==> src/rtl/keypad_pkg.sv <==
// Shared definitions for the keypad capture path: key codes, FSM states and
// the digit classifier used by the operand capture logic.
package keypad_pkg;

  localparam logic [3:0] KEY_ADD = 4'hA;
  localparam logic [3:0] KEY_EQ  = 4'hB;
  localparam logic [3:0] KEY_CLR = 4'hC;

  typedef enum logic [1:0] {
    ENTER_A = 2'd0,
    ENTER_B = 2'd1,
    SHOW    = 2'd2
  } state_t;

  function automatic logic is_digit(input logic [3:0] code);
    return (code <= 4'd9);
  endfunction

endpackage

==> src/rtl/module_bcd_accum.sv <==
// Decimal entry accumulator: holds the operand being typed and its digit count,
// appending a digit as value*10+digit until the digit limit is reached.
module module_bcd_accum
  import keypad_pkg::*;
#(
  parameter int N_DIGITS = 3,
  parameter int WIDTH    = 12
) (
  input  logic             clk,
  input  logic             n_reset,
  input  logic             clear,
  input  logic             load,
  input  logic [3:0]       digit,
  output logic [WIDTH-1:0] entry_value,
  output logic [1:0]       entry_digits
);

  localparam logic [1:0] MAX_DIGITS = 2'(N_DIGITS);

  logic [WIDTH-1:0] value_r;
  logic [WIDTH-1:0] value_next_s;
  logic [WIDTH-1:0] base_value_s;
  logic [WIDTH-1:0] scaled_s;
  logic [1:0]       digits_r;
  logic [1:0]       digits_next_s;
  logic [1:0]       base_digits_s;

  // Next-value datapath; clear together with load starts a fresh entry with this digit
  always_comb begin
    base_value_s  = {WIDTH{1'b0}};
    base_digits_s = 2'd0;
    if (clear) begin
      base_value_s  = {WIDTH{1'b0}};
      base_digits_s = 2'd0;
    end else begin
      base_value_s  = value_r;
      base_digits_s = digits_r;
    end
    // Only evaluated below the digit limit, so the product never exceeds WIDTH bits
    scaled_s = (base_value_s << 3) + (base_value_s << 1) + {{(WIDTH-4){1'b0}}, digit};
    value_next_s  = base_value_s;
    digits_next_s = base_digits_s;
    if (load && (base_digits_s < MAX_DIGITS)) begin
      value_next_s  = scaled_s;
      digits_next_s = base_digits_s + 2'd1;
    end else begin
      value_next_s  = base_value_s;
      digits_next_s = base_digits_s;
    end
  end

  // Entry value and digit count registers
  always_ff @(posedge clk or negedge n_reset) begin
    if (!n_reset) begin
      value_r  <= {WIDTH{1'b0}};
      digits_r <= 2'd0;
    end else begin
      value_r  <= value_next_s;
      digits_r <= digits_next_s;
    end
  end

  assign entry_value  = value_r;
  assign entry_digits = digits_r;

endmodule

==> src/rtl/module_key_capture.sv <==
// Keypad operand capture: builds operands A and B from debounced key strobes
// and presents their registered sum with a one-cycle valid pulse on EQUALS.
module module_key_capture
  import keypad_pkg::*;
#(
  parameter int N_DIGITS = 3,
  parameter int WIDTH    = 12
) (
  input  logic             clk,
  input  logic             n_reset,
  input  logic [3:0]       key_code,
  input  logic             key_valid,
  output logic [WIDTH-1:0] entry_value,
  output logic [1:0]       entry_digits,
  output logic [WIDTH-1:0] operand_a,
  output logic [WIDTH-1:0] operand_b,
  output logic [WIDTH:0]   result,
  output logic             result_valid,
  output logic             busy_b
);

  state_t           state_r;
  state_t           state_next_s;
  logic [WIDTH-1:0] operand_a_r;
  logic [WIDTH-1:0] operand_a_next_s;
  logic [WIDTH-1:0] operand_b_r;
  logic [WIDTH-1:0] operand_b_next_s;
  logic [WIDTH:0]   result_r;
  logic [WIDTH:0]   result_next_s;
  logic             result_valid_r;
  logic             result_valid_next_s;
  logic             busy_b_r;
  logic             busy_b_next_s;
  logic             acc_clear_s;
  logic             acc_load_s;
  logic [WIDTH-1:0] entry_value_s;
  logic [1:0]       entry_digits_s;

  module_bcd_accum #(
    .N_DIGITS (N_DIGITS),
    .WIDTH    (WIDTH)
  ) u_accum (
    .clk          (clk),
    .n_reset      (n_reset),
    .clear        (acc_clear_s),
    .load         (acc_load_s),
    .digit        (key_code),
    .entry_value  (entry_value_s),
    .entry_digits (entry_digits_s)
  );

  // Next-state and next-output decode for one accepted key strobe
  always_comb begin
    state_next_s        = state_r;
    operand_a_next_s    = operand_a_r;
    operand_b_next_s    = operand_b_r;
    result_next_s       = result_r;
    result_valid_next_s = 1'b0;
    busy_b_next_s       = busy_b_r;
    acc_clear_s         = 1'b0;
    acc_load_s          = 1'b0;
    if (key_valid) begin
      if (key_code == KEY_CLR) begin
        state_next_s     = ENTER_A;
        operand_a_next_s = {WIDTH{1'b0}};
        operand_b_next_s = {WIDTH{1'b0}};
        result_next_s    = {(WIDTH+1){1'b0}};
        busy_b_next_s    = 1'b0;
        acc_clear_s      = 1'b1;
      end else begin
        case (state_r)
          ENTER_A: begin
            if (is_digit(key_code)) begin
              acc_load_s = 1'b1;
            end else if (key_code == KEY_ADD) begin
              operand_a_next_s = entry_value_s;
              acc_clear_s      = 1'b1;
              busy_b_next_s    = 1'b1;
              state_next_s     = ENTER_B;
            end else begin
              state_next_s = ENTER_A;
            end
          end
          ENTER_B: begin
            if (is_digit(key_code)) begin
              acc_load_s = 1'b1;
            end else if (key_code == KEY_EQ) begin
              operand_b_next_s    = entry_value_s;
              result_next_s       = {1'b0, operand_a_r} + {1'b0, entry_value_s};
              result_valid_next_s = 1'b1;
              busy_b_next_s       = 1'b0;
              state_next_s        = SHOW;
            end else begin
              state_next_s = ENTER_B;
            end
          end
          SHOW: begin
            if (is_digit(key_code)) begin
              acc_clear_s  = 1'b1;
              acc_load_s   = 1'b1;
              state_next_s = ENTER_A;
            end else if (key_code == KEY_ADD) begin
              // Chain: the previous sum becomes the new first operand
              operand_a_next_s = result_r[WIDTH-1:0];
              acc_clear_s      = 1'b1;
              busy_b_next_s    = 1'b1;
              state_next_s     = ENTER_B;
            end else begin
              state_next_s = SHOW;
            end
          end
          default: begin
            state_next_s = ENTER_A;
          end
        endcase
      end
    end else begin
      state_next_s = state_r;
    end
  end

  // State and committed-output registers
  always_ff @(posedge clk or negedge n_reset) begin
    if (!n_reset) begin
      state_r        <= ENTER_A;
      operand_a_r    <= {WIDTH{1'b0}};
      operand_b_r    <= {WIDTH{1'b0}};
      result_r       <= {(WIDTH+1){1'b0}};
      result_valid_r <= 1'b0;
      busy_b_r       <= 1'b0;
    end else begin
      state_r        <= state_next_s;
      operand_a_r    <= operand_a_next_s;
      operand_b_r    <= operand_b_next_s;
      result_r       <= result_next_s;
      result_valid_r <= result_valid_next_s;
      busy_b_r       <= busy_b_next_s;
    end
  end

  assign entry_value  = entry_value_s;
  assign entry_digits = entry_digits_s;
  assign operand_a    = operand_a_r;
  assign operand_b    = operand_b_r;
  assign result       = result_r;
  assign result_valid = result_valid_r;
  assign busy_b       = busy_b_r;

endmodule

==> config.mk <==
export PLATFORM = asap7
export DESIGN_NAME = module_key_capture
export DESIGN_NICKNAME = d
export VERILOG_FILES = /design/src/rtl/keypad_pkg.sv /design/src/rtl/module_bcd_accum.sv /design/src/rtl/module_key_capture.sv
export SDC_FILE = /design/constraint.sdc
export NUM_CORES = 1
export LEC_CHECK = 0
export ABC_AREA = 1
export BUFFER_PORTS_ARGS = -buffer_cell BUFx4_ASAP7_75t_R
export CAP_MARGIN = 25
export CORE_ASPECT_RATIO = 0.9
export CORE_MARGIN = 1
export CORE_UTILIZATION = 59
export CORNER = TC
export DETAILED_ROUTE_END_ITERATION = 10
export HOLD_SLACK_MARGIN = 2.0
export PLACE_DENSITY = 0.92
export SLEW_MARGIN = 20
export SYNTH_ARGS = -nofsm -noshare
export SYNTH_HDL_FRONTEND = slang
export SYNTH_SLANG_ARGS = --single-unit
==> constraint.sdc <==
# times in ps, capacitances in fF
create_clock -name clk -period 552 [get_ports clk]
set_clock_uncertainty 5 [all_clocks]
set_input_delay 55.2 -clock clk [delete_from_list [all_inputs] [get_ports clk]]
set_output_delay 55.2 -clock clk [all_outputs]
set_load 1 [all_outputs]
==> metrics.cfg, run 1 <==
[clock_tree]
cts_resized = 0
cts_buffer_depth = 2
cts_tree = built
clk_pin_slew_ps = 31
cts_setup_buffers = 0
cts.sinks = 55
numCtsBuffers = 5
clockRootBuffer = BUFx4
insertion_delay_ps = 59
h-tree-depth = 2
postCtsHoldBufs = 0

[worst_setup_path]
crit_path_top_delay_cell = FAx1
end_kind = flop
path_cells = INVx2, NOR2x2, OAI21x1, AOI21x1, NOR2x1, FAx1, INVx1, FAx1, INVx1, OAI21x1, OAI21x1, AOI21x1, XOR2x2, AOI21x1
cp_max_fo = 15
cp.required_ps = 587
worstReg2RegStart = state_r[0]
reg2reg_slack_ps = 43
crit_type = reg -> reg
ff2ff_path_depth = 14
max_stage_delay_ps = 97
startpoint = state_r[0]
reg2reg_to = u_accum.entry_value[8]
arrival_ps = 544
worstSetupStartpointType = flop

[final_layout]
num_antenna_cells = 0
final_common_cell = INVx1
syn_to_final_growth_pct = 15.0
final_net_count = 591
drive_gt1_frac = 0.273
mostFrequentLayoutCells = INVx1 (82), BUFx4 (64), DFFASRHQNx1 (55), TIEHIx1 (55), NOR2x1 (46)

[floorplan]
fp.dieArea_um2 = 151
dieHeight_um = 11.8
core_um2 = 102
dieWidth_um = 12.9
num_rows = 35
start_util = 0.613
ios = 60

[timing]
final.hold.worst_slack_ps = 8.58
slew_violations = 0
hold_viol = 0
rsz0062_at_grt = no
setup-tns-final_ps = 0
setup_violations = 0
tightest_slew_ps = 150
post-route-min-period_ps = 509
max_slew_margin = 0.532
period_share = 0.923
fmax_mhz = 1960

[yosys]
yosysWarnings = 1
synth_seq_cells = 55
async_flop_share = 1.00
synth_cell_types = 37
seq_area_frac_synth = 0.333
synthCells = 477
synth_top_flop_cell = DFFASRHQNx1
netlist_area_um2 = 62.6
syn_area_per_cell_um2 = 0.131

[drt]
drc = 0
wl_m3_um = 709
ant_nets = 0
viasPerCell = 7.24
wl_m4_um = 173
drtPass1Iterations = 4
wl_m2_um = 448
routed_wl_um = 1350
drt-initial-drc-count = 102
wl_per_cell_um = 2.08
vias = 4692

[global_route]
grt_pass1_wl_um = 2200
grt_usage = 0.111
grt_pass1_vias = 4441
overflow = 0
grt_max_degree = 56

[job]
maxCapViolations = 0

[pwr]
p_leak_nw = 51.5
powerDensity_mw_per_mm2 = 12100
vdd_drop_max_mv = 5.47

[run_status]
outcome = complete, no violations

[placement]
hpwl_um = 1050
gp_congestion = 0.553
io_buffers = 59

[hold_path]
hold_class = in -> async

-- metal layers --
layer | GRT usage | part of all wire | vias to the layer above
M7 | 0 | 0 | -
M6 | 0 | 0 | 0
M5 | 0.0102 | 0.014 | 0
M4 | 0.0267 | 0.13 | 32
M3 | 0.244 | 0.52 | 388
M2 | 0.254 | 0.33 | 2586
M1 | - | - | 1686
-- synthesized netlist by cell type (all sizes together), types with 2 or more instances --
cell / instances / area (um2)
NAND3: 17 / 2.73
AO221: 2 / 0.292
AOI21: 18 / 2.10
AND3: 10 / 0.875
OR3: 3 / 0.262
OAI22: 7 / 1.02
BUF: 24 / 2.23
OA211: 14 / 1.63
FA: 7 / 1.43
NOR2: 52 / 4.90
MAJ: 2 / 0.262
XOR2: 18 / 2.93
AO22: 3 / 0.394
INV: 93 / 4.29
XNOR2: 5 / 0.802
OA21: 20 / 2.04
NAND2: 41 / 3.99
AO21: 24 / 2.11
AO32: 20 / 2.33
DFFASRHQN: 55 / 20.8
NOR3: 5 / 0.802
OAI21: 28 / 3.27
AND2: 5 / 0.496
-- kinds of logic (layout without fill, tap and decap cells) --
family                   Yosys count  in the layout  share of synthesized area
AND/OR/NAND/NOR                  134            134                      0.226
XOR/XNOR                          23             23                     0.0596
other                              1             55                   0.000699
buffers and inverters            117            164                      0.104
adder cells (fa/ha/maj)            9              9                     0.0270
flip-flops                        55             55                      0.333
AO/OA/AOI/OAI                    138            138                      0.249
-- worst max path at each step --
| stage | endpoint | slack (ps) | depth (start not counted) |
|---|---|---|---|
| 6_report | u_accum.entry_value[8] | 43 | 14 |
| 5_1_grt | u_accum.entry_value[8] | 20 | 14 |
| 4_1_cts | u_accum.entry_value[11] | 46 | 16 |
| 3_5_place_dp | u_accum.entry_value[8] | 44 | 16 |
| 3_3_place_gp | u_accum.entry_value[8] | 55 | 16 |
| 2_1_floorplan | result[10] | 80 | 15 |
-- cell type report --
| cell class | instances | area [um2] |
|---|---|---|
| multi-input combinational | 304 | 35.2 |
| fill | 514 | 30.0 |
| sequential | 55 | 20.8 |
| timing repair buffer | 63 | 6.37 |
| inverter | 93 | 4.29 |
| tie | 55 | 2.41 |
| tap | 70 | 2.04 |
| clock buffer | 7 | 0.787 |
| clock inverter | 1 | 0.0875 |
-- sequential cells by signal, indices dropped and copies added (netlist names) --
signal and flops:
state_r 2, u_accum.entry_value 12, u_accum.entry_digits 2, operand_b 12, result_valid 1, operand_a 12
result 13, busy_b 1
-- stage by stage --
| step | total power (W) | worst slack [ps] | cell area [um2] | utilization | std cells |
|---|---|---|---|---|---|
| CTS | 0.000871 | 45.9 | 72.0 | 0.706 | 648 |
| finish | 0.000872 | 42.6 | 72.0 | 0.706 | 648 |
| floorplan | 0.000689 | 79.7 | 65.0 | - | 531 |
| detailed placement | 0.000808 | 43.6 | 71.2 | 0.697 | 640 |
| global placement | 0.000794 | 55.4 | 71.2 | 0.697 | 640 |
| global route | 0.000904 | 19.5 | 72.0 | 0.706 | 648 |
-- report_power, final --
group	leakage, nW	internal (W)	total (W)	switching (W)
logic	41.8	0.000277	0.000604	0.000327
registers	8.67	0.000156	0.000202	0.0000463
clock network	1.07	0.0000268	0.0000651	0.0000382
total	51.5	0.000460	0.000872	0.000412
-- worst max-delay path: cells and delay by family, from the launching register on --
| family | cells | cell delay, ps |
|---|---|---|
| adder cells (fa/ha/maj) | 2 | 137 |
| buffers and inverters | 3 | 80 |
| flip-flops | 1 | 76 |
| AO/OA/AOI/OAI | 6 | 98 |
| AND/OR/NAND/NOR | 2 | 63 |
| XOR/XNOR | 1 | 29 |
Power figures use the tool's default switching activity.
==> run 2, diff against run 1 <==
- RECOVER_POWER: unset -> 25
==> metrics.cfg, run 2 (synthesis results as in run 1) <==
[drt]
wl_m2_um = 448  ; unchanged
ant_nets = 0  ; unchanged
wl_m4_um = 173  ; unchanged
vias = 4692  ; unchanged
wl_m3_um = 709  ; unchanged
drtPass1Iterations = 4  ; unchanged
wl_per_cell_um = 2.08  ; unchanged
drc = 0  ; unchanged
routed_wl_um = 1350  ; unchanged
viasPerCell = 7.24  ; unchanged
drt-initial-drc-count = 102  ; unchanged

[worst_setup_path]
cp.required_ps = 587  ; about the same
worstSetupStartpointType = flop  ; unchanged
crit_type = reg -> reg  ; unchanged
end_kind = flop  ; unchanged
arrival_ps = 544  ; about the same
cp_max_fo = 15  ; unchanged

[hold_path]
hold_class = in -> reg  ; was in -> async

[pwr]
total_power_w = 0.000872  ; about the same
vdd_drop_max_mv = 5.47  ; about the same
p_leak_nw = 51.5  ; about the same
powerDensity_mw_per_mm2 = 12100  ; about the same

[clock_tree]
cts_tree = built  ; unchanged
insertion_delay_ps = 59  ; about the same
h-tree-depth = 2  ; unchanged
numCtsBuffers = 5  ; unchanged
cts_buffer_depth = 2  ; unchanged
cts_setup_buffers = 0  ; unchanged
cts_resized = 0  ; unchanged
clockRootBuffer = BUFx4  ; unchanged
cts.sinks = 55  ; unchanged
clk_pin_slew_ps = 31  ; about the same
postCtsHoldBufs = 0  ; unchanged

[final_layout]
mostFrequentLayoutCells = INVx1 (82), BUFx4 (63), DFFASRHQNx1 (55), TIEHIx1 (55), NOR2x1 (46)  ; was INVx1 (82), BUFx4 (64), DFFASRHQNx1 (55), TIEHIx1 (55), NOR2x1 (46)
largest_reg_flops = 13  ; unchanged
syn_to_final_growth_pct = 15.0  ; about the same
final_net_count = 591  ; unchanged
drive_gt1_frac = 0.273  ; unchanged
num_antenna_cells = 0  ; unchanged
layout.cells.non_filler = 648  ; unchanged
final_common_cell = INVx1  ; unchanged

[global_route]
overflow = 0  ; unchanged
grt_pass1_wl_um = 2200  ; unchanged
grt_pass1_vias = 4441  ; unchanged
grt_usage = 0.111  ; unchanged
grt_max_degree = 56  ; unchanged

[timing]
hold_viol = 0  ; unchanged
setup-tns-final_ps = 0  ; unchanged
post-route-min-period_ps = 509  ; unchanged
max_slew_margin = 0.230  ; was 0.532
tightest_slew_ps = 246  ; was 150 ps
slew_violations = 0  ; unchanged
fmax_mhz = 1960  ; unchanged
period_share = 0.923  ; unchanged
setup_violations = 0  ; unchanged
rsz0062_at_grt = no  ; unchanged
final.hold.worst_slack_ps = 20.7  ; was 8.58 ps

[placement]
hpwl_um = 1050  ; unchanged
dp.cells = 640  ; unchanged
io_buffers = 59  ; unchanged
gp_congestion = 0.553  ; unchanged

[floorplan]
dieHeight_um = 11.8  ; unchanged
core_um2 = 102  ; unchanged
dieWidth_um = 12.9  ; unchanged
num_rows = 35  ; unchanged
start_util = 0.613  ; unchanged
fp.dieArea_um2 = 151  ; unchanged
ios = 60  ; unchanged

[job]
maxCapViolations = 0  ; unchanged

[run_status]
outcome = complete, no violations  ; unchanged

-- run 2: final cells by class --
class / count / area (um2)
Timing Repair Buffer: 63 / 6.34
Tap cell: 70 / 2.04
Tie cell: 55 / 2.41
Fill cell: 514 / 30.1
Sequential cell: 55 / 20.8
Inverter: 93 / 4.29
Multi-Input combinational cell: 304 / 35.2
Clock inverter: 1 / 0.0875
Clock buffer: 7 / 0.787
-- run 2: layer usage --
metal,part of all wire,track usage,up-vias
M1,-,-,1686
M2,0.33,0.254,2586
M3,0.52,0.244,388
M4,0.13,0.0267,32
M5,0.014,0.0102,0
M6,0,0,0
M7,0,0,-
-- run 2: power by group --
part           total (W)  switching (W)  leakage, nW  internal [W]
Clock          0.0000651      0.0000382         1.07     0.0000268
Sequential      0.000202      0.0000463         8.67      0.000156
Combinational   0.000604       0.000327         41.7      0.000277
Total           0.000872       0.000412         51.5      0.000460
-- run 2: through the flow --
| step | util | instance area, um2 | worst slack (ps) |
|---|---|---|---|
| after detailed placement | 0.697 | 71.2 | 43.6 |
| after floorplan | - | 65.0 | 79.7 |
| after CTS | 0.706 | 72.0 | 45.9 |
| after global routing | 0.705 | 72.0 | 19.5 |
| after global placement | 0.697 | 71.2 | 55.4 |
| final | 0.705 | 72.0 | 42.6 |
-- run 2: worst paths after layout --
path	from	end	slack, ps	depth (start not counted)
worst max-delay path	state_r[0]	u_accum.entry_value[8]	43	14
worst min-delay path	key_code[0]	u_accum.entry_value[0]	21	2
worst max register to register	state_r[0]	u_accum.entry_value[8]	43	14
worst min register to register	busy_b	busy_b	51	1
max in group asynchronous	n_reset	operand_b[1]	458	1
min in group asynchronous	n_reset	operand_b[7]	35	1
-- run 2: critical path, cell delays in order (launching register included) --
cell,delay [ps]
DFFASRHQNx1,76
INVx2,20
NOR2x2,35
OAI21x1,20
AOI21x1,23
NOR2x1,28
FAx1,97
INVx1,38
FAx1,40
INVx1,22
OAI21x1,15
OAI21x1,15
AOI21x1,12
XOR2x2,29
AOI21x1,13
==> run 3, diff against run 2 <==
- BUFFER_PORTS_ARGS: -buffer_cell BUFx4_ASAP7_75t_R -> -buffer_cell BUFx2_ASAP7_75t_R
==> metrics.cfg, run 3 (synthesis results as in run 1) <==
[run_status]
outcome = complete, but fails checks  ; was complete, no violations
violations = negative hold slack

[placement]
gp_congestion = 0.575  ; was 0.553
io_buffers = 59  ; unchanged
post-place-ws_ps = 45.9  ; was 43.6 ps
hpwl_um = 1020  ; was 1050 um

[timing]
setup_violations = 0  ; unchanged
period_share = 0.916  ; was 0.923
post-route-min-period_ps = 506  ; was 509 ps
fmax_mhz = 1980  ; was 1960 MHz
setup-tns-final_ps = 0  ; unchanged
final.hold.worst_slack_ps = -0.954  ; was 20.7 ps
rsz0062_at_grt = no  ; unchanged
hold_viol = 1  ; was 0
finalWorstSetupSlack_ps = 46.5  ; was 42.6 ps
max_slew_margin = 0.514  ; was 0.230
slew_violations = 0  ; unchanged
tightest_slew_ps = 156  ; was 246 ps

[floorplan]
ios = 60  ; unchanged
num_rows = 35  ; unchanged
start_util = 0.613  ; unchanged
dieHeight_um = 11.8  ; unchanged
core_um2 = 102  ; unchanged
dieWidth_um = 12.9  ; unchanged
fp.dieArea_um2 = 151  ; unchanged

[drt]
vias = 4767  ; was 4692
wl_m2_um = 423  ; was 448 um
wl_m4_um = 206  ; was 173 um
wl_per_cell_um = 2.07  ; was 2.08 um
drc = 0  ; unchanged
drt-initial-drc-count = 128  ; was 102
ant_nets = 0  ; unchanged
drtPass1Iterations = 6  ; was 4
wl_m3_um = 691  ; was 709 um
maxUsedRoutingLayer = M5  ; unchanged
routed_wl_um = 1350  ; about the same
viasPerCell = 7.31  ; was 7.24

[clock_tree]
cts_resized = 0  ; unchanged
clockRootBuffer = BUFx4  ; unchanged
cts.sinks = 55  ; unchanged
clk_pin_slew_ps = 34  ; was 31 ps
insertion_delay_ps = 62  ; was 59 ps
h-tree-depth = 2  ; unchanged
cts_tree = built  ; unchanged
cts_buffer_depth = 2  ; unchanged
cts_setup_buffers = 0  ; unchanged
numCtsBuffers = 5  ; unchanged

[worst_setup_path]
path_cells = INVx2, NOR2x2, OAI21x1, AOI21x1, NOR2x1, FAx1, INVx1, FAx1, INVx1, OAI21x1, OAI21x1, AOI21x1, XOR2x2, AOI21x1  ; unchanged
max_stage_delay_ps = 91  ; was 97 ps
arrival_ps = 541  ; was 544 ps
end_kind = flop  ; unchanged
crit_path_top_delay_cell = FAx1  ; unchanged
worstSetupStartpointType = flop  ; unchanged
crit_type = reg -> reg  ; unchanged
cp.required_ps = 588  ; was 587 ps
cp_max_fo = 15  ; unchanged
ff2ff_path_depth = 14  ; unchanged

[final_layout]
drive_gt1_frac = 0.278  ; was 0.273
largest_reg_flops = 13  ; unchanged
regArea_um2 = 20.8  ; unchanged
syn_to_final_growth_pct = 13.2  ; was 15.0%
fill_cells = 508  ; was 514
mostFrequentLayoutCells = INVx1 (82), BUFx2 (62), DFFASRHQNx1 (55), TIEHIx1 (55), NOR2x1 (46)  ; was INVx1 (82), BUFx4 (63), DFFASRHQNx1 (55), TIEHIx1 (55), NOR2x1 (46)
num_antenna_cells = 0  ; unchanged
multi_input_area_um2 = 35.2  ; unchanged
final_net_count = 595  ; was 591
final_common_cell = INVx1  ; unchanged

[global_route]
grt_pass1_vias = 4424  ; was 4441
overflow = 0  ; unchanged
grt_usage = 0.111  ; about the same
grt_max_degree = 56  ; unchanged
grt_pass1_wl_um = 2190  ; was 2200 um

[hold_path]
hold_class = in -> async  ; was in -> reg

[pwr]
vdd_drop_max_mv = 6.06  ; was 5.47 mV
p_leak_nw = 47.9  ; was 51.5 nW
powerDensity_mw_per_mm2 = 11900  ; was 12100 mW/mm2

[job]
maxCapViolations = 0  ; unchanged

## run 3: changes by cell type in the layout (fill, tap and decap cells not counted)
cell          delta
BUFx2           +60
BUFx3            +1
BUFx4           -58
CKINVDCx6p67     +1
## run 3: final cells by class
cell class / count / share of cell area
multi-input cells: 304 / 0.497
flip-flops and latches: 55 / 0.294
repair buffers: 67 / 0.0699
inverters: 93 / 0.0605
tie cells: 55 / 0.0339
well taps: 70 / 0.0288
clock buffers: 6 / 0.0101
clock inverters: 2 / 0.00617
## run 3: worst paths after layout
path                                           to  slack, ps         from
max                        u_accum.entry_value[8]         46   state_r[0]
min                                  operand_b[8]         -1      n_reset
max reg2reg                u_accum.entry_value[8]         46   state_r[0]
min reg2reg                             result[2]         49    result[2]
max in group asynchronous            operand_a[7]        381      n_reset
min in group clk           u_accum.entry_value[0]         14  key_code[0]
## run 3: per-layer routing
layer | vias up | global-route usage
M1 | 1697 | -
M2 | 2585 | 0.251
M3 | 445 | 0.239
M4 | 40 | 0.0327
M5 | 0 | 0.0157
M6 | 0 | 0
M7 | - | 0
## run 3: critical path: cells and delay by family (launching register included)
kind	cells	cell delay (ps)
simple gates	2	66
compound gates	6	97
xor+xnor	1	28
fa+ha+maj	2	131
buf+inv	3	79
flops	1	77
## run 3: per-stage QoR
stage	power, W	utilization	std cells	instance area, um2
floorplan	0.000689	-	531	65.0
global placement	0.000767	0.681	641	69.5
detailed placement	0.000779	0.681	641	69.5
CTS	0.000846	0.692	649	70.7
global route	0.000879	0.695	652	70.9
finish	0.000847	0.695	652	70.9
## run 3: report_power, final
part	internal [W]	total, W	switching [W]
Sequential	0.000156	0.000202	0.0000458
Combinational	0.000252	0.000576	0.000324
Clock	0.0000268	0.0000692	0.0000423
## run 3: what timing repair did
action,4_1_cts,5_1_grt
hold endpoints to repair,0,10
setup endpoints to repair,0,0
hold buffers,0,1
